Note: the PDK is modified. The flow below ran on IHP SG13G2 with a modified .lib file, in which the cells' delays, pin capacitances and power were randomly rescaled. The results are therefore not those of the original IHP SG13G2. The other PDK files (.lef, .gds, wire RC) are unchanged.

`src/rtl/mult_pkg.sv`:
```
// Shared constants for the sequential multiplier: FSM state encoding and width.
package mult_pkg;

  localparam int STATE_W = 2;

  typedef logic [STATE_W-1:0] state_t;

  localparam state_t IDLE = 2'd0;
  localparam state_t CALC = 2'd1;
  localparam state_t FIX  = 2'd2;

endpackage

```
`src/rtl/mult_cond_neg.sv`:
```
// Combinational conditional two's-complement negate: out = en ? -in : in.
module mult_cond_neg #(
  parameter int N = 10
) (
  input  logic         en,
  input  logic [N-1:0] in,
  output logic [N-1:0] out
);

  assign out = en ? (~in + 1'b1) : in;

endmodule

```
`src/rtl/mult_seq_param.sv`:
```
// Parametrised shift-add multiplier, WIDTH x WIDTH -> 2*WIDTH, signed or unsigned.
// Define MULT_DEBUG_EN to expose the live accumulator (ACC) and FSM state (pstate).
module mult_seq_param
  import mult_pkg::*;
#(
  parameter int WIDTH = 10
) (
  input  logic               clk,
  input  logic               rst_n,
  input  logic               St,
  input  logic               Signed_Mode,
  input  logic [WIDTH-1:0]   Mplier,
  input  logic [WIDTH-1:0]   Mcand,
  output logic [2*WIDTH-1:0] Prod,
  output logic               done,
  output logic               busy
`ifdef MULT_DEBUG_EN
  ,
  output logic [2*WIDTH:0]   ACC,
  output logic [1:0]         pstate
`endif
);

  localparam int CW = $clog2(WIDTH);
  localparam logic [CW-1:0] LAST = CW'(WIDTH - 1);

  state_t             state;
  logic [CW-1:0]      count;
  logic [2*WIDTH:0]   acc;
  logic [WIDTH-1:0]   mcand_mag;
  logic               neg;

  logic [WIDTH-1:0]   mplier_abs;
  logic [WIDTH-1:0]   mcand_abs;
  logic [2*WIDTH-1:0] result;
  logic [WIDTH:0]     upper_sum;
  logic [2*WIDTH:0]   acc_step;

  mult_cond_neg #(.N(WIDTH)) u_abs_mplier (
    .en  (Signed_Mode & Mplier[WIDTH-1]),
    .in  (Mplier),
    .out (mplier_abs)
  );

  mult_cond_neg #(.N(WIDTH)) u_abs_mcand (
    .en  (Signed_Mode & Mcand[WIDTH-1]),
    .in  (Mcand),
    .out (mcand_abs)
  );

  mult_cond_neg #(.N(2*WIDTH)) u_sign_result (
    .en  (neg),
    .in  (acc[2*WIDTH-1:0]),
    .out (result)
  );

  // Upper half keeps its carry bit so the shift brings it back into range.
  always_comb begin
    upper_sum = acc[2*WIDTH:WIDTH] + (acc[0] ? {1'b0, mcand_mag} : '0);
    acc_step  = {1'b0, upper_sum, acc[WIDTH-1:1]};
  end

  always_ff @(posedge clk) begin
    if (!rst_n) begin
      state     <= IDLE;
      count     <= '0;
      acc       <= '0;
      mcand_mag <= '0;
      neg       <= 1'b0;
      Prod      <= '0;
      done      <= 1'b0;
      busy      <= 1'b0;
    end else begin
      done <= 1'b0;
      case (state)
        IDLE: begin
          if (St) begin
            acc       <= {{(WIDTH+1){1'b0}}, mplier_abs};
            mcand_mag <= mcand_abs;
            neg       <= Signed_Mode & (Mplier[WIDTH-1] ^ Mcand[WIDTH-1]);
            count     <= '0;
            busy      <= 1'b1;
            state     <= CALC;
          end
        end
        CALC: begin
          acc   <= acc_step;
          count <= count + 1'b1;
          if (count == LAST) begin
            state <= FIX;
          end
        end
        FIX: begin
          Prod  <= result;
          done  <= 1'b1;
          busy  <= 1'b0;
          count <= '0;
          state <= IDLE;
        end
        default: begin
          state <= IDLE;
        end
      endcase
    end
  end

`ifdef MULT_DEBUG_EN
  assign ACC    = acc;
  assign pstate = state;
`endif

endmodule

```
`config.mk`:
```
export PLATFORM = ihp-sg13g2
export DESIGN_NAME = mult_seq_param
export DESIGN_NICKNAME = d
export VERILOG_FILES = /design/src/rtl/mult_pkg.sv /design/src/rtl/mult_cond_neg.sv /design/src/rtl/mult_seq_param.sv
export SDC_FILE = /design/constraint.sdc
export NUM_CORES = 1
export LEC_CHECK = 0
export BUFFER_PORTS_ARGS = -buffer_cell sg13g2_buf_4
export CORE_MARGIN = 20
export CORE_UTILIZATION = 50
export DETAILED_ROUTE_END_ITERATION = 7
export LIB_FILES = /design/modified/sg13g2_stdcell_typ_1p20V_25C.lib
export PLACE_DENSITY = 0.84
export REMOVE_ABC_BUFFERS = 1
export SETUP_SLACK_MARGIN = 0.3
export SLEW_MARGIN = 10
export SYNTH_ARGS = -nofsm -noshare
export SYNTH_HDL_FRONTEND = slang
export SYNTH_SLANG_ARGS = --single-unit
```
`constraint.sdc`:
```
create_clock -name clk -period 1.1 [get_ports clk]
set_input_delay 0.055 -clock clk [delete_from_list [all_inputs] [get_ports clk]]
set_output_delay 0.055 -clock clk [all_outputs]
set_load 0.03 [all_outputs]
```
`ihp-sg13g2_excerpts/config.mk`:
```
# Excerpt of ihp-sg13g2/config.mk
# A value set with ?= is a default, which the design's own settings replace.
export DONT_USE_CELLS += \
sg13g2_lgcp_1 \
sg13g2_sighold \
sg13g2_slgcp_1 \
sg13g2_dfrbp_2
export IO_PLACER_V ?= Metal2
export IO_PLACER_H ?= Metal3
export MIN_ROUTING_LAYER    ?= Metal2
export MAX_ROUTING_LAYER    ?= Metal5
```
`ihp-sg13g2_excerpts/tech.lef`:
```
# Excerpt of ihp-sg13g2/lef/sg13g2_tech.lef
LAYER Metal2
  TYPE ROUTING ;
  DIRECTION VERTICAL ;
  PITCH 0.48 ;
  WIDTH 0.20 ;
END Metal2
LAYER Metal3
  TYPE ROUTING ;
  DIRECTION HORIZONTAL ;
  PITCH 0.42 ;
  WIDTH 0.20 ;
END Metal3
LAYER Metal4
  TYPE ROUTING ;
  DIRECTION VERTICAL ;
  PITCH 0.48 ;
  WIDTH 0.20 ;
END Metal4
LAYER Metal5
  TYPE ROUTING ;
  DIRECTION HORIZONTAL ;
  PITCH 0.42 ;
  WIDTH 0.20 ;
END Metal5
# Excerpt of ihp-sg13g2/lef/sg13g2_stdcell.lef
SITE CoreSite
  CLASS CORE ;
  SIZE 0.48 BY 3.78 ;
END CoreSite
```
`ihp-sg13g2_excerpts/setRC.tcl`:
```
# Excerpt of ihp-sg13g2/setRC.tcl
# kohm/um and pF/um, for estimates until the routed wires are extracted.
set_layer_rc -layer Metal2 -resistance 2.53519E-03 -capacitance 1.69121E-04
set_layer_rc -layer Metal3 -resistance 1.54329E-03 -capacitance 1.82832E-04
set_layer_rc -layer Metal4 -resistance 6.31424E-04 -capacitance 1.66454E-04
set_layer_rc -layer Metal5 -resistance 6.84051E-04 -capacitance 8.57431E-05
set_wire_rc -signal -resistance 2.07259E-03 -capacitance 1.73072E-04
set_wire_rc -clock -resistance 2.48603E-03 -capacitance 1.44812E-04
```
`ihp-sg13g2_excerpts/modified/cells.lib`:
```
/* modified .lib: these are not the original PDK's values */
/* An excerpt, not the whole library; the values are the modified ones that the flow read. It holds,
   for a selection of cell families, the type with the most instances after synthesis of run 1. It
   also covers part of the worst setup path after layout of run 1. Some of that path's arcs have
   their delay table, with only the index points near the path's slews and loads. Where several
   tables fit an arc's edges, the slowest sets its delay; tables that set no delay on this path are
   left out. Further tables are examples, with their first few index points only. Everything else is
   left out. */
/* /design/modified/sg13g2_stdcell_typ_1p20V_25C.lib (modified) */
library (sg13g2_stdcell_typ_1p20V_25C) {
  delay_model : table_lookup;
  capacitive_load_unit (1,pf);
  leakage_power_unit : "1pW";
  time_unit : "1ns";
  voltage_unit : "1V";
  input_threshold_pct_fall : 50;
  input_threshold_pct_rise : 50;
  nom_voltage : 1.2;
  output_threshold_pct_fall : 50;
  output_threshold_pct_rise : 50;
  slew_lower_threshold_pct_fall : 20;
  slew_lower_threshold_pct_rise : 20;
  slew_upper_threshold_pct_fall : 80;
  slew_upper_threshold_pct_rise : 80;
  power_lut_template (POWER_7x7ds1) {
    variable_1 : input_transition_time;
    variable_2 : total_output_net_capacitance;
  }
  lu_table_template (TIMING_DELAY_7x7ds1) {
    variable_1 : input_net_transition;
    variable_2 : total_output_net_capacitance;
  }
  power_lut_template (passive_POWER_7x1ds1) {
    variable_1 : input_transition_time;
  }
  cell (sg13g2_a21oi_1) {
    area : 9.072;
    cell_leakage_power : 117.911;
    pin (Y) {
      direction : "output";
      function : "!((A1*A2)+B1)";
      max_capacitance : 0.3;
      timing () {
        related_pin : "A2";
        timing_sense : negative_unate;
        timing_type : combinational;
        cell_rise (TIMING_DELAY_7x7ds1) {
          index_1 ("0.0186, 0.0966, 0.174");
          index_2 ("0.001, 0.0234");
          values ( \
            "0.0390113, 0.13238", \
            "0.0590184, 0.155942", \
            "0.0710966, 0.175708" \
          );
        }
      }
    }
    pin (A1) {
      direction : "input";
      capacitance : 0.00349615;
    }
    pin (A2) {
      direction : "input";
      capacitance : 0.00353741;
    }
    pin (B1) {
      direction : "input";
      capacitance : 0.00333882;
    }
  }
  cell (sg13g2_and2_1) {
    area : 9.072;
    cell_leakage_power : 112.84;
    pin (X) {
      direction : "output";
      function : "(A*B)";
      max_capacitance : 0.3;
      timing () {
        related_pin : "A";
        timing_sense : positive_unate;
        timing_type : combinational;
        cell_rise (TIMING_DELAY_7x7ds1) {
          index_1 ("0.0186, 0.0966, 0.174");
          index_2 ("0.001, 0.0234, 0.039");
          values ( \
            "0.0424304, 0.0864525, 0.114422", \
            "0.0630318, 0.107677, 0.135598", \
            "0.076551, 0.121725, 0.149791" \
          );
        }
      }
    }
    pin (A) {
      direction : "input";
      capacitance : 0.00205947;
    }
    pin (B) {
      direction : "input";
      capacitance : 0.00205426;
    }
  }
  cell (sg13g2_buf_1) {
    area : 7.2576;
    cell_leakage_power : 71.7061;
    pin (X) {
      direction : "output";
      function : "A";
      max_capacitance : 0.3;
      timing () {
        related_pin : "A";
        timing_sense : positive_unate;
        timing_type : combinational;
        cell_fall (TIMING_DELAY_7x7ds1) {
          index_1 ("0.0186, 0.0966");
          index_2 ("0.001, 0.0234, 0.039");
          values ( \
            "0.0411047, 0.084155, 0.111364", \
            "0.0666754, 0.110866, 0.138126" \
          );
        }
      }
    }
    pin (A) {
      direction : "input";
      capacitance : 0.00183335;
    }
  }
  cell (sg13g2_dfrbpq_1) {
    area : 48.9888;
    cell_leakage_power : 326.73;
    pin (Q) {
      direction : "output";
      function : "IQ";
      max_capacitance : 0.3;
      timing () {
        related_pin : "CLK";
        timing_sense : non_unate;
        timing_type : rising_edge;
        cell_fall (TIMING_DELAY_7x7ds1) {
          index_1 ("0.0186, 0.0966");
          index_2 ("0.0234, 0.039");
          values ( \
            "0.110833, 0.129177", \
            "0.130832, 0.14925" \
          );
        }
      }
    }
    pin (CLK) {
      direction : "input";
      capacitance : 0.00276968;
      internal_power () {
        rise_power (passive_POWER_7x1ds1) {
          index_1 ("0.0186, 0.0966");
          values ( \
            "0.0112677, 0.0108737" \
          );
        }
      }
    }
    pin (D) {
      direction : "input";
      capacitance : 0.00141962;
    }
    pin (RESET_B) {
      direction : "input";
      capacitance : 0.00508666;
    }
    ff (IQ,IQN) {
      clear : "RESET_B'";
      clocked_on : "CLK";
      next_state : "D";
    }
  }
  cell (sg13g2_inv_1) {
    area : 5.4432;
    cell_leakage_power : 50.4026;
    pin (Y) {
      direction : "output";
      function : "!(A)";
      max_capacitance : 0.3;
      timing () {
        related_pin : "A";
        timing_sense : negative_unate;
        timing_type : combinational;
        cell_rise (TIMING_DELAY_7x7ds1) {
          index_1 ("0.0186, 0.0966, 0.174");
          index_2 ("0.001, 0.0234");
          values ( \
            "0.0180969, 0.0747093", \
            "0.0350534, 0.112094", \
            "0.0435242, 0.141706" \
          );
        }
      }
    }
    pin (A) {
      direction : "input";
      capacitance : 0.00332624;
    }
  }
  cell (sg13g2_mux2_1) {
    area : 18.144;
    cell_leakage_power : 302.997;
    pin (X) {
      direction : "output";
      function : "(!S*A0)+(S*A1)";
      max_capacitance : 0.3;
      timing () {
        related_pin : "A0";
        timing_sense : positive_unate;
        timing_type : combinational;
        cell_rise (TIMING_DELAY_7x7ds1) {
          index_1 ("0.0186, 0.0966, 0.174");
          index_2 ("0.001, 0.0234");
          values ( \
            "0.06221, 0.117818", \
            "0.0901744, 0.146045", \
            "0.109204, 0.165778" \
          );
        }
      }
    }
    pin (A0) {
      direction : "input";
      capacitance : 0.00328105;
    }
    pin (A1) {
      direction : "input";
      capacitance : 0.00340384;
    }
    pin (S) {
      direction : "input";
      capacitance : 0.00595937;
    }
  }
  cell (sg13g2_nand2_1) {
    area : 7.2576;
    cell_leakage_power : 100.745;
    pin (Y) {
      direction : "output";
      function : "!(A*B)";
      max_capacitance : 0.3;
    }
    pin (A) {
      direction : "input";
      capacitance : 0.00242418;
    }
    pin (B) {
      direction : "input";
      capacitance : 0.00250162;
    }
  }
  cell (sg13g2_nand2b_1) {
    area : 9.072;
    pin (Y) {
      direction : "output";
      function : "!(!A_N*B)";
      max_capacitance : 0.3;
      timing () {
        related_pin : "A_N";
        timing_sense : positive_unate;
        timing_type : combinational;
        cell_rise (TIMING_DELAY_7x7ds1) {
          index_1 ("0.0186, 0.0966, 0.174");
          index_2 ("0.001, 0.0234");
          values ( \
            "0.0349002, 0.0787672", \
            "0.0572455, 0.101495", \
            "0.0713383, 0.115992" \
          );
        }
      }
    }
    pin (A_N) {
      direction : "input";
      capacitance : 0.00188343;
    }
    pin (B) {
      direction : "input";
      capacitance : 0.00254131;
    }
  }
  cell (sg13g2_nor2_1) {
    area : 7.2576;
    cell_leakage_power : 110.288;
    pin (Y) {
      direction : "output";
      function : "!(A+B)";
      max_capacitance : 0.3;
      timing () {
        related_pin : "A";
        timing_sense : negative_unate;
        timing_type : combinational;
        cell_rise (TIMING_DELAY_7x7ds1) {
          index_1 ("0.0186, 0.0966, 0.174");
          index_2 ("0.001, 0.0234");
          values ( \
            "0.0364947, 0.150438", \
            "0.0570812, 0.177515", \
            "0.0682672, 0.201141" \
          );
        }
      }
      internal_power () {
        related_pin : "B";
        rise_power (POWER_7x7ds1) {
          index_1 ("0.0186, 0.0966");
          index_2 ("0.001, 0.0234, 0.039");
          values ( \
            "0.00300584, 0.00356805, 0.00357143", \
            "0.00289359, 0.00322721, 0.00327501" \
          );
        }
      }
    }
    pin (A) {
      direction : "input";
      capacitance : 0.00301027;
    }
    pin (B) {
      direction : "input";
      capacitance : 0.00288987;
    }
  }
  cell (sg13g2_o21ai_1) {
    area : 9.072;
    cell_leakage_power : 162.099;
    pin (Y) {
      direction : "output";
      function : "!((A1+A2)*B1)";
      max_capacitance : 0.3;
      timing () {
        related_pin : "B1";
        timing_sense : negative_unate;
        timing_type : combinational;
        when : "(!A1 * A2)";
        cell_rise (TIMING_DELAY_7x7ds1) {
          index_1 ("0.0186, 0.0966");
          index_2 ("0.001, 0.0234");
          values ( \
            "0.0175616, 0.0695882", \
            "0.0334946, 0.0986615" \
          );
        }
      }
    }
    pin (A1) {
      direction : "input";
      capacitance : 0.0030344;
    }
    pin (A2) {
      direction : "input";
      capacitance : 0.00300654;
    }
    pin (B1) {
      direction : "input";
      capacitance : 0.00288867;
    }
  }
  cell (sg13g2_or3_1) {
    area : 12.7008;
    cell_leakage_power : 156.061;
    pin (X) {
      direction : "output";
      function : "(A+B+C)";
      max_capacitance : 0.3;
      timing () {
        related_pin : "C";
        timing_sense : positive_unate;
        timing_type : combinational;
        cell_fall (TIMING_DELAY_7x7ds1) {
          index_1 ("0.0186, 0.0966");
          index_2 ("0.001, 0.0234");
          values ( \
            "0.0991232, 0.164877", \
            "0.124348, 0.190675" \
          );
        }
      }
    }
    pin (A) {
      direction : "input";
      capacitance : 0.0020235;
    }
    pin (B) {
      direction : "input";
      capacitance : 0.00197155;
    }
    pin (C) {
      direction : "input";
      capacitance : 0.0018744;
    }
  }
  cell (sg13g2_or4_1) {
    area : 14.5152;
    pin (X) {
      direction : "output";
      function : "(A+B+C+D)";
      max_capacitance : 0.3;
      timing () {
        related_pin : "D";
        timing_sense : positive_unate;
        timing_type : combinational;
        cell_fall (TIMING_DELAY_7x7ds1) {
          index_1 ("0.0186, 0.0966");
          index_2 ("0.001, 0.0234");
          values ( \
            "0.123831, 0.200146", \
            "0.146587, 0.223214" \
          );
        }
      }
    }
    pin (A) {
      direction : "input";
      capacitance : 0.00201852;
    }
    pin (B) {
      direction : "input";
      capacitance : 0.00194778;
    }
    pin (C) {
      direction : "input";
      capacitance : 0.00192222;
    }
    pin (D) {
      direction : "input";
      capacitance : 0.00185819;
    }
  }
  cell (sg13g2_tiehi) {
    area : 7.2576;
    cell_leakage_power : 45.2916;
    pin (L_HI) {
      direction : "output";
      function : "1";
    }
  }
  cell (sg13g2_xnor2_1) {
    area : 14.5152;
    cell_leakage_power : 134.389;
    pin (Y) {
      direction : "output";
      function : "!(A^B)";
      max_capacitance : 0.3;
      timing () {
        related_pin : "A";
        timing_sense : non_unate;
        timing_type : combinational;
        cell_rise (TIMING_DELAY_7x7ds1) {
          index_1 ("0.0186, 0.0966");
          index_2 ("0.001, 0.0234");
          values ( \
            "0.0331816, 0.113713", \
            "0.0499821, 0.133336" \
          );
        }
      }
      internal_power () {
        related_pin : "B";
        rise_power (POWER_7x7ds1) {
          index_1 ("0.0186, 0.0966, 0.174");
          index_2 ("0.001, 0.0234");
          values ( \
            "0.00843194, 0.0083969", \
            "0.00807452, 0.00824163", \
            "0.00808043, 0.0082564" \
          );
        }
      }
    }
    pin (A) {
      direction : "input";
      capacitance : 0.0047223;
    }
    pin (B) {
      direction : "input";
      capacitance : 0.00427418;
    }
  }
}
```
The following results are with the modified .lib, not the original.
Yosys cells after proc, flatten, opt, wreduce, memory -nomap -nowiden

Cells that the tools add are included.

Add/subtract/negate cells: 5
Eq/ne operators: 5
Multiplexer cells: 14
Bitwise operators: 7
Reductions and logical operators: 9

Operator list:

| operator                                                               | count |
|---|---|
| 21-bit case mux with 2 select lines                                    | 1 |
| 10-bit two-way mux                                                     | 3 |
| 21-bit two-way mux                                                     | 1 |
| 10-bit by 1-bit adder with 10-bit output (second input constant)       | 2 |
| 20-bit by 1-bit adder with 20-bit output (second input constant)       | 1 |
| 20-bit two-way mux                                                     | 1 |
| 10-bit inverter                                                        | 2 |
| 20-bit inverter                                                        | 1 |
| 4-bit case mux with 3 select lines                                     | 1 |
| 11-bit by 10-bit adder with 11-bit output                              | 1 |
| 2-bit AND reduction                                                    | 5 |
| 4-bit by 1-bit adder with 4-bit output (second input constant)         | 1 |
| 4-bit equality test (second input constant)                            | 1 |
| 2-bit two-way mux                                                      | 2 |
| 4-bit two-way mux                                                      | 1 |
| 2-bit != test (second input constant)                                  | 2 |
| 2-bit case mux with 2 select lines                                     | 1 |
| 2-bit nonzero test                                                     | 2 |
| 1-bit AND                                                              | 3 |
| 3-bit nonzero test                                                     | 1 |
| 2-bit by 1-bit equality test with 1-bit output (second input constant) | 1 |
| 2-bit equality test (second input constant)                            | 1 |
| 2-bit logical NOT                                                      | 1 |
| 1-bit two-way mux                                                      | 2 |
| other kinds (2)                                                        | 2 |

Flip-flop bits (word level): 60

Depth between registers and ports, before layout

Gate-level depths: netlist of run 1.

Depth after elaboration: 5
Gate-level depth with buffers: 12
Mapped depth without buffers: 8

Modules after synthesis

A second synthesis of run 1 with hierarchy kept.

Cell total of the unflattened synthesis: 505
Area total of the unflattened synthesis: 7159.2 um^2

By module, submodules not included:

| module                          | instances | cells each | area each (um^2) |
|---|---|---|---|
| mult_seq_param                  | 1         | 393        | 5921.8 |
| mult_cond_neg (u_sign_result)   | 1         | 60         | 656.8 |
| mult_cond_neg (u_abs_mcand ...) | 2         | 26         | 290.3 |

Worst setup path before layout of run 1

OpenSTA, ideal clock, no wires.

Kind: reg2reg
Start point: reg acc[0]
End point: reg Prod[19]
Arrival: 1.092 ns
Required time: 1.037 ns
Path slack: -0.055 ns
Cell stages (with the launch flop): 13
Period minus slack after synthesis: 1.155 ns
Path through: dfrbpq_1 -> buf_8 -> or3_1 -> buf_4 -> or4_1 -> buf_4 -> or4_1 -> buf_4 -> or3_1 -> o21ai_1 -> xnor2_1 -> nand2_2 -> a21oi_2

Cells in the longest elaborated chain, start to end: 3

RTL lines:

| element                                  | RTL line             | RTL |
|---|---|---|
| from (decl)                              | mult_seq_param.sv:29 | `logic [2*WIDTH:0] acc;` |
| from (signal assigned)                   | mult_seq_param.sv:78 | `acc <= {{(WIDTH+1){1'b0}}, mplier_abs};` |
| from (signal assigned)                   | mult_seq_param.sv:87 | `acc <= acc_step;` |
| 20-bit inverter                          | mult_cond_neg.sv:10  | `assign out = en ? (~in + 1'b1) : in;` |
| 20-bit by 1-bit adder with 20-bit output | mult_cond_neg.sv:10  |  |
| 20-bit two-way mux                       | mult_cond_neg.sv:10  |  |
| to (signal assigned)                     | mult_seq_param.sv:94 | `Prod <= result;` |
| to (decl)                                | mult_seq_param.sv:14 | `output logic [2*WIDTH-1:0] Prod,` |

No other way between the ends.
A chain may end at the register's enable or synchronous reset.

Worst setup path in the final report of run 1

Start point: reg acc[2]
End point: reg Prod[18]

The elaborated chain is that of the path after synthesis.

Cells and area after synthesis of run 1, for the excerpt's cell types

Instances and area:

| cell type                     | count | area of all instances (um^2) |
|---|---|---|
| nor2_1                        | 76    | 551.6 |
| dfrbpq_1                      | 59    | 2890.3 |
| nand2_1                       | 56    | 406.4 |
| buf_1                         | 42    | 304.8 |
| a21oi_1                       | 36    | 326.6 |
| xnor2_1                       | 35    | 508.0 |
| o21ai_1                       | 34    | 308.4 |
| inv_1                         | 19    | 103.4 |
| and2_1                        | 10    | 90.7 |
| nand2b_1                      | 9     | 81.6 |
| or3_1                         | 6     | 76.2 |
| or4_1                         | 3     | 43.5 |
| mux2_1                        | 1     | 18.1 |
| tiehi                         | 1     | 7.3 |
| types not in the excerpt (18) | 119   | 1303.9 |
| total                         | 506   | 7021.1 |

Worst setup path after layout of run 1, arc by arc

Loads are pin plus wire capacitance. Wire resistance can move a delay away from a plain table lookup.

Kind: reg2reg
Launch clock arrival: 0.2284 ns

Arcs:

| cell type | pins   | transitions | input wire delay (ns) | input transition (ns) | fanout | load capacitance (pF) | cell delay (ns) |
|---|---|---|---|---|---|---|---|
| dfrbpq_1  | CLK->Q | rise->fall  | 0.0000                | 0.0217                | 4      | 0.0242                | 0.1125 |
| or3_1     | C->X   | fall->fall  | 0.0001                | 0.0424                | 2      | 0.0078                | 0.1268 |
| or4_1     | B->X   | fall->fall  | 0.0001                | 0.0414                | 2      | 0.0109                | 0.2002 |
| or4_1     | D->X   | fall->fall  | 0.0001                | 0.0580                | 2      | 0.0078                | 0.1586 |
| or3_1     | C->X   | fall->fall  | 0.0001                | 0.0489                | 2      | 0.0101                | 0.1356 |
| buf_1     | A->X   | fall->fall  | 0.0002                | 0.0476                | 2      | 0.0092                | 0.0664 |
| a21oi_1   | A2->Y  | fall->rise  | 0.0001                | 0.0295                | 1      | 0.0029                | 0.0496 |
| nand2b_1  | A_N->Y | rise->rise  | 0.0000                | 0.0438                | 1      | 0.0045                | 0.0490 |
| nand2_1   | B->Y   | rise->fall  | 0.0000                | 0.0253                | 1      | 0.0040                | 0.0334 |
| o21ai_1   | B1->Y  | fall->rise  | 0.0000                | 0.0290                | 1      | 0.0040                | 0.0268 |

Arrival: 1.1880 ns
Required time: 1.2656 ns
Path slack: 0.0776 ns

The following results are with the modified .lib, not the original.
==> results of run 1 <==
[metrics by stage]
| stage | total power, W | std cells | TNS [ps] | cell area, um^2 | hold slack (ps) |
|---|---|---|---|---|---|
| finish | 0.00579 | 675 | 0 | 9140 | 8.94 |
| global route | 0.00598 | 675 | 0 | 9140 | 0.497 |
| CTS | 0.00574 | 656 | 0 | 8920 | 3.63 |
| detailed placement | 0.00364 | 605 | 0 | 8020 | 169 |
| global placement | 0.00361 | 605 | 0 | 8020 | 165 |
| floorplan | 0.00344 | 515 | -49.2 | 7040 | 105 |
[power by group]
part / internal, W / switching, W / total (W)
Sequential: 0.00306 / 0.0000510 / 0.00311
Combinational: 0.000319 / 0.000329 / 0.000648
Clock: 0.00142 / 0.000607 / 0.00203
[cell families (layout without fill, tap and decap cells)]
logic type,Yosys count,count (layout),share of synthesized area
AND/OR/NAND/NOR,236,236,0.285
AO/OA/AOI/OAI,93,93,0.129
buffers and inverters,68,179,0.0724
flip-flops,59,59,0.412
XOR/XNOR,48,48,0.0992
other,1,59,0.00103
multiplexers,1,1,0.00258
[path summary, 6_finish.rpt]
| check | startpoint | endpoint | slack, ps | depth (start not counted) |
|---|---|---|---|---|
| setup / recovery | acc[2] | Prod[18] | 80 | 9 |
| hold / removal | Mcand[2] | mcand_mag[2] | 9 | 4 |
| setup reg to reg | acc[2] | Prod[18] | 80 | 9 |
| hold reg to reg | Prod[19] | Prod[19] | 170 | 2 |
[what timing repair did]
item | CTS | global route
setup endpoints to repair | 27 | 32
hold buffers | 12 | 1
hold endpoints to repair | 12 | 1
setup buffers | 17 | 18
gates resized for setup | 23 | 22
gates cloned | 0 | 0
pin swaps | 24 | 23
[cell usage in the layout, fill, tap and decap left out, types with 3 or more instances in the layout]
| cell | netlist | final |
|---|---|---|
| a21o_1 | 4 | 4 |
| a21oi_1 | 36 | 33 |
| a21oi_2 | 1 | 4 |
| a22oi_1 | 16 | 16 |
| and2_1 | 10 | 10 |
| and4_1 | 3 | 3 |
| buf_1 | 42 | 66 |
| buf_2 | 2 | 11 |
| buf_4 | 4 | 52 |
| buf_8 | 1 | 18 |
| dfrbpq_1 | 59 | 49 |
| dfrbpq_2 | 0 | 10 |
| dlygate4sd3_1 | 0 | 13 |
| inv_1 | 19 | 15 |
| inv_2 | 0 | 3 |
| nand2_1 | 56 | 56 |
| nand2b_1 | 9 | 9 |
| nand3_1 | 13 | 13 |
| nand4_1 | 11 | 11 |
| nor2_1 | 76 | 71 |
| nor2_2 | 0 | 5 |
| nor3_1 | 33 | 29 |
| nor3_2 | 0 | 4 |
| nor4_2 | 0 | 3 |
| o21ai_1 | 34 | 34 |
| or2_1 | 6 | 5 |
| or3_1 | 6 | 6 |
| or4_1 | 3 | 3 |
| tiehi | 1 | 59 |
| xnor2_1 | 35 | 35 |
| xor2_1 | 13 | 13 |
[area by class of cell]
type                    instances  area [um^2]
fillers                       621         4250
multi-input cells             378         3710
flip-flops and latches         59         2910
repair buffers                138         1510
clock buffers                  22          464
tie cells                      59          428
inverters                      19          114
[state kept, by name, summed over array words and instances, names as in the netlist]
signal	cells
neg	1
acc	20
state	2
done	1
busy	1
count	4
Prod	20
mcand_mag	10
[worst min-delay path: cells and delay by family]
family,cells,cell delay (ps)
xor+xnor,1,40
buf+inv,1,50
simple gates,2,80
[synthesized netlist by cell type]
| cell type | n |
|---|---|
| nand2_1 | 56 |
| a21oi_1 | 36 |
| nor4_1 | 3 |
| a221oi_1 | 2 |
| tiehi | 1 |
| nor2b_1 | 2 |
| buf_2 | 2 |
| nand2b_1 | 9 |
| xnor2_1 | 35 |
| a21oi_2 | 1 |
| nor2_1 | 76 |
| o21ai_1 | 34 |
| dfrbpq_1 | 59 |
| a22oi_1 | 16 |
| nand4_1 | 11 |
| and3_1 | 2 |
| nand3_1 | 13 |
| and2_1 | 10 |
| nand2_2 | 1 |
| and4_1 | 3 |
| nand3b_1 | 2 |
| mux2_1 | 1 |
| a21o_1 | 4 |
| xor2_1 | 13 |
| or2_1 | 6 |
| buf_8 | 1 |
| or4_1 | 3 |
| nor3_1 | 33 |
| buf_1 | 42 |
| buf_4 | 4 |
| inv_1 | 19 |
| or3_1 | 6 |
[routing by layer]
metal | global-route usage | up-vias
Metal1 | - | 2010
Metal2 | 0.208 | 1841
Metal3 | 0.119 | 176
Metal4 | 0.00125 | 5
Metal5 | 0 | -
==> impl_metrics.json, run 1 <==
{
  "antennaDiodeCount": 0,
  "final.min_clock_period_ps": 1020,
  "cts_tree": "built",
  "cpPeakStageDelay_ps": 200,
  "syn_inst": 506,
  "htreeDepth": 4,
  "rsz0062_at_grt": "true",
  "ys_seq_elements": 59,
  "period_share": 0.929,
  "start_util": 0.524,
  "grt_pass1_wl_um": 23500,
  "cts_root_buffer": "buf_4",
  "violations": "max-fanout violations",
  "cp-end-kind": "flop",
  "syn_area_um2": 7020,
  "ys_top_cells_by_area": "dfrbpq_1 (41%), nor2_1 (7.9%), xnor2_1 (7.2%)",
  "antenna_left": 0,
  "clock.fmax_ghz": 0.978,
  "drv_cap": 0,
  "wl_per_cell_um": 22.8,
  "first_global_vias": 3867,
  "cpLargestDelayFamily": "simple AND/OR/NAND/NOR gates",
  "nWellTaps": 0,
  "p_leak_nw": 263,
  "hp-class": "input port to flop",
  "cp.arrival_ps": 1190,
  "hold_viol_final": 0,
  "status": "finished, violations left",
  "cts.path.max_buffers": 2,
  "io_buffers": 45,
  "place_ws_ps": 66.0,
  "final_util": 0.682,
  "power.density_nw_per_um2": 634,
  "synth_top_cell_area_share": 0.412,
  "grt.total_usage": 0.0795,
  "nets": 696,
  "finalWirelength_um": 15400,
  "drt_first_pass_iters": 4,
  "start_kind": "flop",
  "highest_layer": "Metal5",
  "ir_drop_v": 0.00800,
  "grt_overflow": 0,
  "syn-mean-instance-area_um2": 13.9,
  "gp_congestion": 0.518,
  "fin_skew_ps": 4.55,
  "worst-path-buf-inv": 1,
  "fp.coreArea_um2": 13400,
  "crit_type": "flop to flop",
  "vias_per_cell": 5.97,
  "worstPathMaxFanout": 4,
  "drv_fanout": 1,
  "drtIter0Drc": 241,
  "synth_top_cell_by_area": "dfrbpq_1",
  "yosys_warnings": 1,
  "drt-metal2-wl_um": 8200,
  "cp.required_ps": 1270,
  "wl_metal3_um": 6220,
  "antenna_found_initial": 0,
  "die_w_um": 159,
  "clk_latency_ps": 230,
  "finalMaxSlewViolations": 0,
  "crit_slowest_cell": "or4_1",
  "rows": 30,
  "dp_hpwl_um": 10700,
  "die_h_um": 159,
  "vias": 4032,
  "cp_cell_sequence": "or3_1 > or4_1 > or4_1 > or3_1 > buf_1 > a21oi_1 > nand2b_1 > nand2_1 > o21ai_1",
  "io_pins": 46,
  "drc": 0,
  "clk_transition_reported_paths_ps": 20,
  "worst_slew_pin_slew_ps": 409,
  "ys_types": 32,
  "numCtsBuffers": 17,
  "dieArea_um2": 25100,
  "ys_seq_area_frac": 0.412,
  "drive_gt1_frac": 0.167,
  "grt_start_max_net_pins": 17,
  "syn2layout_area_growth_pct": 30.1,
  "postLayoutSetupSlackWorst_ps": 77.6,
  "setup_violations": 0,
  "cts_sinks": 59,
  "wl_metal4_um": 960,
  "relSlewSlack": 0.837
}
(Power assumes the default switching activity.)
==> inputs of run 2 (changes only) <==
--- a/config.mk
+++ b/config.mk
@@ -5,14 +5,13 @@
 export SDC_FILE = /design/constraint.sdc
 export NUM_CORES = 1
 export LEC_CHECK = 0
-export BUFFER_PORTS_ARGS = -buffer_cell sg13g2_buf_4
-export CORE_MARGIN = 20
+export CORE_MARGIN = 17
 export CORE_UTILIZATION = 50
 export DETAILED_ROUTE_END_ITERATION = 7
+export DONT_BUFFER_PORTS = 1
 export LIB_FILES = /design/modified/sg13g2_stdcell_typ_1p20V_25C.lib
-export PLACE_DENSITY = 0.84
+export PLACE_DENSITY = 0.8
 export REMOVE_ABC_BUFFERS = 1
-export SETUP_SLACK_MARGIN = 0.3
 export SLEW_MARGIN = 10
 export SYNTH_ARGS = -nofsm -noshare
 export SYNTH_HDL_FRONTEND = slang
The following results are with the modified .lib, not the original.
==> run 2 against run 1 <==
Against the previous run: the run still ends with max-fanout violations unresolved; first-iteration DRC count is 20% higher; setup slack worse by 11 ps; sequential share of layout area grew 3.1 points; fmax decreased by 1.0%; via count fell by 9.5%; final cell count down 9.8%; non-clock buffer count shrank 66; sequential power about the same; clock skew up 0.78 ps; combinational power is 18% lower; total power is 2.4% lower; critical endpoint is now Prod[19].
==> impl_metrics.json, run 2 (synthesis results as in run 1) <==
{
  "drc": 0,
  "antennaDiodeCount": 0,
  "clk_transition_reported_paths_ps": 20,
  "final.min_clock_period_ps": 1030,
  "rsz0062_at_grt": "false",
  "dpl_cell_area_um2": 7340,
  "mostFrequentLayoutCells": "nor2_1 (75), dfrbpq_1 (59), tiehi (59), nand2_1 (56), buf_1 (41)",
  "cts_sinks": 59,
  "drive_gt1_frac": 0.0493,
  "io_buffers": 0,
  "syn2layout_area_growth_pct": 17.8,
  "finalMaxSlewViolations": 0,
  "power.density_nw_per_um2": 683,
  "hold_viol_final": 0,
  "dp.cells": 556,
  "fillers": 726,
  "cp-end-kind": "flop",
  "cts_tree": "built",
  "fin_skew_ps": 5.33,
  "final_util": 0.618,
  "grt.total_usage": 0.0833,
  "gp_congestion": 0.482,
  "netSwitchingPower_w": 0.000916,
  "status": "finished, violations left",
  "ir_drop_v": 0.00855,
  "finalWirelength_um": 13700,
  "die_h_um": 153,
  "cp.required_ps": 1270,
  "vias_per_cell": 5.99,
  "htreeDepth": 4,
  "antenna_left": 0,
  "first_global_vias": 3590,
  "grt_start_max_net_pins": 17,
  "regArea_um2": 2890,
  "start_util": 0.524,
  "violations": "max-fanout violations",
  "worstPathMaxFanout": 6,
  "io_pins": 46,
  "grt_overflow": 0,
  "multi_input_area_um2": 3620,
  "setup_violations": 0,
  "hp-class": "input port to flop",
  "vias": 3650,
  "grt_pass1_wl_um": 22400,
  "p_clk_frac": 0.355,
  "top_regs": "Prod x20, acc x20, mcand_mag x10",
  "pwr-share-comb": 0.094,
  "drv_fanout": 1,
  "fin_total_pwr_w": 0.00565,
  "p_seq_frac": 0.551,
  "drtIter0Drc": 290,
  "start_kind": "flop",
  "cp.arrival_ps": 1200,
  "period_share": 0.939,
  "switching_share": 0.162,
  "numCtsBuffers": 17,
  "final.setup.tns_ps": 0,
  "dp_hpwl_um": 9980,
  "clock.fmax_ghz": 0.968,
  "cts_root_buffer": "buf_4",
  "wl_per_cell_um": 22.5,
  "antenna_found_initial": 0,
  "p_int_w": 0.00473,
  "drt_first_pass_iters": 4,
  "rows": 30,
  "crit_type": "flop to flop",
  "final_area_um2": 8270,
  "nets": 630,
  "fp.coreArea_um2": 13400,
  "stdcell_count": 609,
  "nWellTaps": 0,
  "layout_commonest_cell": "nor2_1",
  "relSlewSlack": 0.886,
  "worst_slew_pin_slew_ps": 286,
  "clk_latency_ps": 230,
  "p_leak_nw": 287,
  "cts.path.max_buffers": 2,
  "drv_cap": 0,
  "die_w_um": 153,
  "dieArea_um2": 23300
}
-- run 2: cell types whose count changed in the layout (fill, tap and decap cells not counted), sizes merged --
| cell | change |
|---|---|
| buf | -79 |
| dlygate4sd3 | +13 |
-- run 2: worst max-delay path, stage by stage, from the launching register on --
cell and delay [ps]:
dfrbpq_1 120, or3_1 160, or4_1 170, or4_1 170
or3_1 140, o21ai_1 70, xnor2_1 60, nand2_2 40
a21oi_2 40
-- run 2: layout make-up --
type,instances,area share
clock buffers,22,0.0561
inverters,19,0.0125
multi-input cells,378,0.438
flip-flops and latches,59,0.349
tie cells,59,0.0518
repair buffers,72,0.0928
-- run 2: worst paths after layout --
kind,startpoint,cells after the start,slack (ps),to
min,Signed_Mode,4,20,acc[1]
min reg2reg,acc[0],2,180,Prod[0]
max reg2reg,acc[3],8,70,Prod[19]
max,acc[3],8,70,Prod[19]
-- run 2: routing by layer --
| metal | global-route usage | wire length [um] | vias to the layer above |
|---|---|---|---|
| Metal1 | - | - | 1881 |
| Metal4 | 0.00196 | 656 | 2 |
| Metal5 | 0.000905 | 42 | - |
| Metal3 | 0.119 | 5630 | 107 |
| Metal2 | 0.224 | 7400 | 1660 |
-- run 2: power groups by stage --
stage / sequential (W) / combinational [W] / clock [W]
5_1_grt: 0.00312 / 0.000585 / 0.00214
3_3_place_gp: 0.00313 / 0.000417 / 0
6_report: 0.00311 / 0.000529 / 0.00201
3_5_place_dp: 0.00313 / 0.000430 / 0
2_1_floorplan: 0.00313 / 0.000309 / 0
4_1_cts: 0.00311 / 0.000508 / 0.00204
-- run 2: timing repair --
action                                 4_1_cts  5_1_grt
endpoints found under the hold margin       35        0
setup buffers                                0        5
resized for setup                            0        3
hold buffers                                26        0
setup endpoints to repair                    0        4
-- run 2: through the flow --
stage / hold slack [ps] / worst slack [ps]
CTS: 1.72 / 46.2
detailed placement: 113 / 55.1
global route: 5.25 / 6.75
global placement: 112 / 65.9
finish: 16.5 / 66.9
floorplan: 105 / -49.2
==> inputs of run 3 (changes only) <==
--- a/config.mk
+++ b/config.mk
@@ -6,11 +6,12 @@
 export NUM_CORES = 1
 export LEC_CHECK = 0
 export CORE_MARGIN = 17
-export CORE_UTILIZATION = 50
+export CORE_UTILIZATION = 57
+export CTS_CLUSTER_DIAMETER = 60
 export DETAILED_ROUTE_END_ITERATION = 7
 export DONT_BUFFER_PORTS = 1
 export LIB_FILES = /design/modified/sg13g2_stdcell_typ_1p20V_25C.lib
-export PLACE_DENSITY = 0.8
+export PLACE_DENSITY = 0.89
 export REMOVE_ABC_BUFFERS = 1
 export SLEW_MARGIN = 10
 export SYNTH_ARGS = -nofsm -noshare
The following results are with the modified .lib, not the original.
==> run 3 against run 2 <==
Against the previous run: critical path type unchanged; sequential power is essentially flat; worst hold slack worse by 5.0 ps; sequential share of layout area grew 0.092 points; first-iteration DRC count is 6.6% lower; sequential cell count unchanged; via count up 2.1%; largest cell class unchanged; highest routed layer unchanged; non-clock buffer count is 3 lower; the flow still finishes with violations (max-fanout violations).
==> impl_metrics.json, run 3 (synthesis results as in run 1) <==
{
  "worst_slew_pin_slew_ps": 277,
  "vias_per_cell": 6.15,
  "die_w_um": 145,
  "die_h_um": 145,
  "grt_overflow": 0,
  "grt_start_max_net_pins": 17,
  "crit_type": "flop to flop",
  "power.density_nw_per_um2": 685,
  "violations": "max-fanout violations",
  "drc": 0,
  "dieArea_um2": 21000,
  "cts_tree": "built",
  "p_leak_nw": 213,
  "drtIter0Drc": 271,
  "final.min_clock_period_ps": 1080,
  "layout_commonest_cell": "nor2_1",
  "top_regs": "Prod x20, acc x20, mcand_mag x10",
  "cpLargestDelayFamily": "compound AO/OA/AOI/OAI gates",
  "io_buffers": 0,
  "gp_congestion": 0.489,
  "grt_pass1_wl_um": 23200,
  "clk_latency_ps": 230,
  "nWellTaps": 0,
  "mostFrequentLayoutCells": "nor2_1 (75), dfrbpq_1 (59), tiehi (59), nand2_1 (56), buf_1 (41)",
  "drive_gt1_frac": 0.0462,
  "fp.coreArea_um2": 11700,
  "ir_drop_v": 0.0124,
  "htreeDepth": 4,
  "antennaDiodeCount": 0,
  "wl_metal3_um": 5680,
  "drt-metal2-wl_um": 7390,
  "cts_root_buffer": "buf_4",
  "io_pins": 46,
  "period_share": 0.978,
  "cts_sinks": 59,
  "drv_cap": 0,
  "cpPeakStageDelay_ps": 140,
  "antenna_left": 0,
  "finalMaxSlewViolations": 0,
  "cts.path.max_buffers": 2,
  "cp.required_ps": 1270,
  "wl_metal4_um": 966,
  "rows": 28,
  "dp_hpwl_um": 10200,
  "hold_viol_final": 0,
  "start_kind": "flop",
  "post-cts-setup-buffers": 0,
  "fin_total_pwr_w": 0.00565,
  "start_util": 0.601,
  "worst-path-buf-inv": 0,
  "hp-class": "input port to flop",
  "cp.arrival_ps": 1240,
  "hold_slack_ps": 11.6,
  "clock.fmax_ghz": 0.930,
  "relSlewSlack": 0.889,
  "cp_cell_sequence": "a22oi_1 > o21ai_1 > nand4_1 > and4_1 > a221oi_1 > a21o_1 > a21oi_1 > or3_1",
  "cp-end-kind": "flop",
  "worstPathMaxFanout": 6,
  "finalWirelength_um": 14100,
  "drt_first_pass_iters": 4,
  "vias": 3725,
  "drv_fanout": 1,
  "highest_layer": "Metal5",
  "antenna_found_initial": 0,
  "syn2layout_area_growth_pct": 17.5,
  "status": "finished, violations left",
  "rsz0062_at_grt": "true",
  "crit_slowest_cell": "o21ai_1",
  "first_global_vias": 3564,
  "setup_violations": 0,
  "numCtsBuffers": 17,
  "nets": 627,
  "grt.total_usage": 0.0959,
  "fin_skew_ps": 3.80,
  "wl_per_cell_um": 23.2,
  "clk_transition_reported_paths_ps": 20
}
==> run 3: worst min-delay path, stage by stage <==
cell and delay, ps:
nand2_1 30, a21oi_1 30, xor2_1 30, nor2_1 50, nor3_1 30
==> run 3: power by group <==
group	total [W]	switching, W	internal, W
Combinational	0.000531	0.000280	0.000252
Clock	0.00201	0.000585	0.00142
Sequential	0.00311	0.0000571	0.00306
Total	0.00565	0.000922	0.00473
==> run 3: path summary, 6_finish.rpt <==
path	startpoint	end	slack [ps]	cells past startpoint
setup / recovery	acc[10]	acc[18]	20	8
hold / removal	Mcand[9]	mcand_mag[8]	10	5
hold reg to reg	count[2]	count[2]	180	2
setup reg to reg	acc[10]	acc[18]	20	8
==> run 3: timing repair <==
action / CTS / global route
gates resized for setup: 0 / 3
hold buffers: 24 / 2
hold endpoints to repair: 34 / 1
setup endpoints to repair: 0 / 4
==> run 3: area by class of cell <==
cell class	instances	area (um^2)
flip-flops and latches	59	2890
fillers	542	3430
inverters	19	103
tie cells	59	428
multi-input cells	378	3630
clock buffers	22	464
repair buffers	69	740
==> run 3: through the flow <==
step | util | instance area, um^2 | std cells | TNS, ps | setup slack [ps]
after floorplan | - | 7040 | 515 | -49.2 | -49.2
after global placement | 0.629 | 7340 | 557 | 0 | 63.8
after detailed placement | 0.629 | 7340 | 557 | 0 | 45.2
after CTS | 0.702 | 8200 | 603 | 0 | 13.2
after global routing | 0.706 | 8250 | 606 | -43.5 | -43.5
final | 0.706 | 8250 | 606 | 0 | 24.2
==> run 3: metal layers <==
layer,GRT usage,vias to the layer above
Metal1,-,1868
Metal4,0.00328,2
Metal3,0.134,194
Metal5,0,-
Metal2,0.263,1661
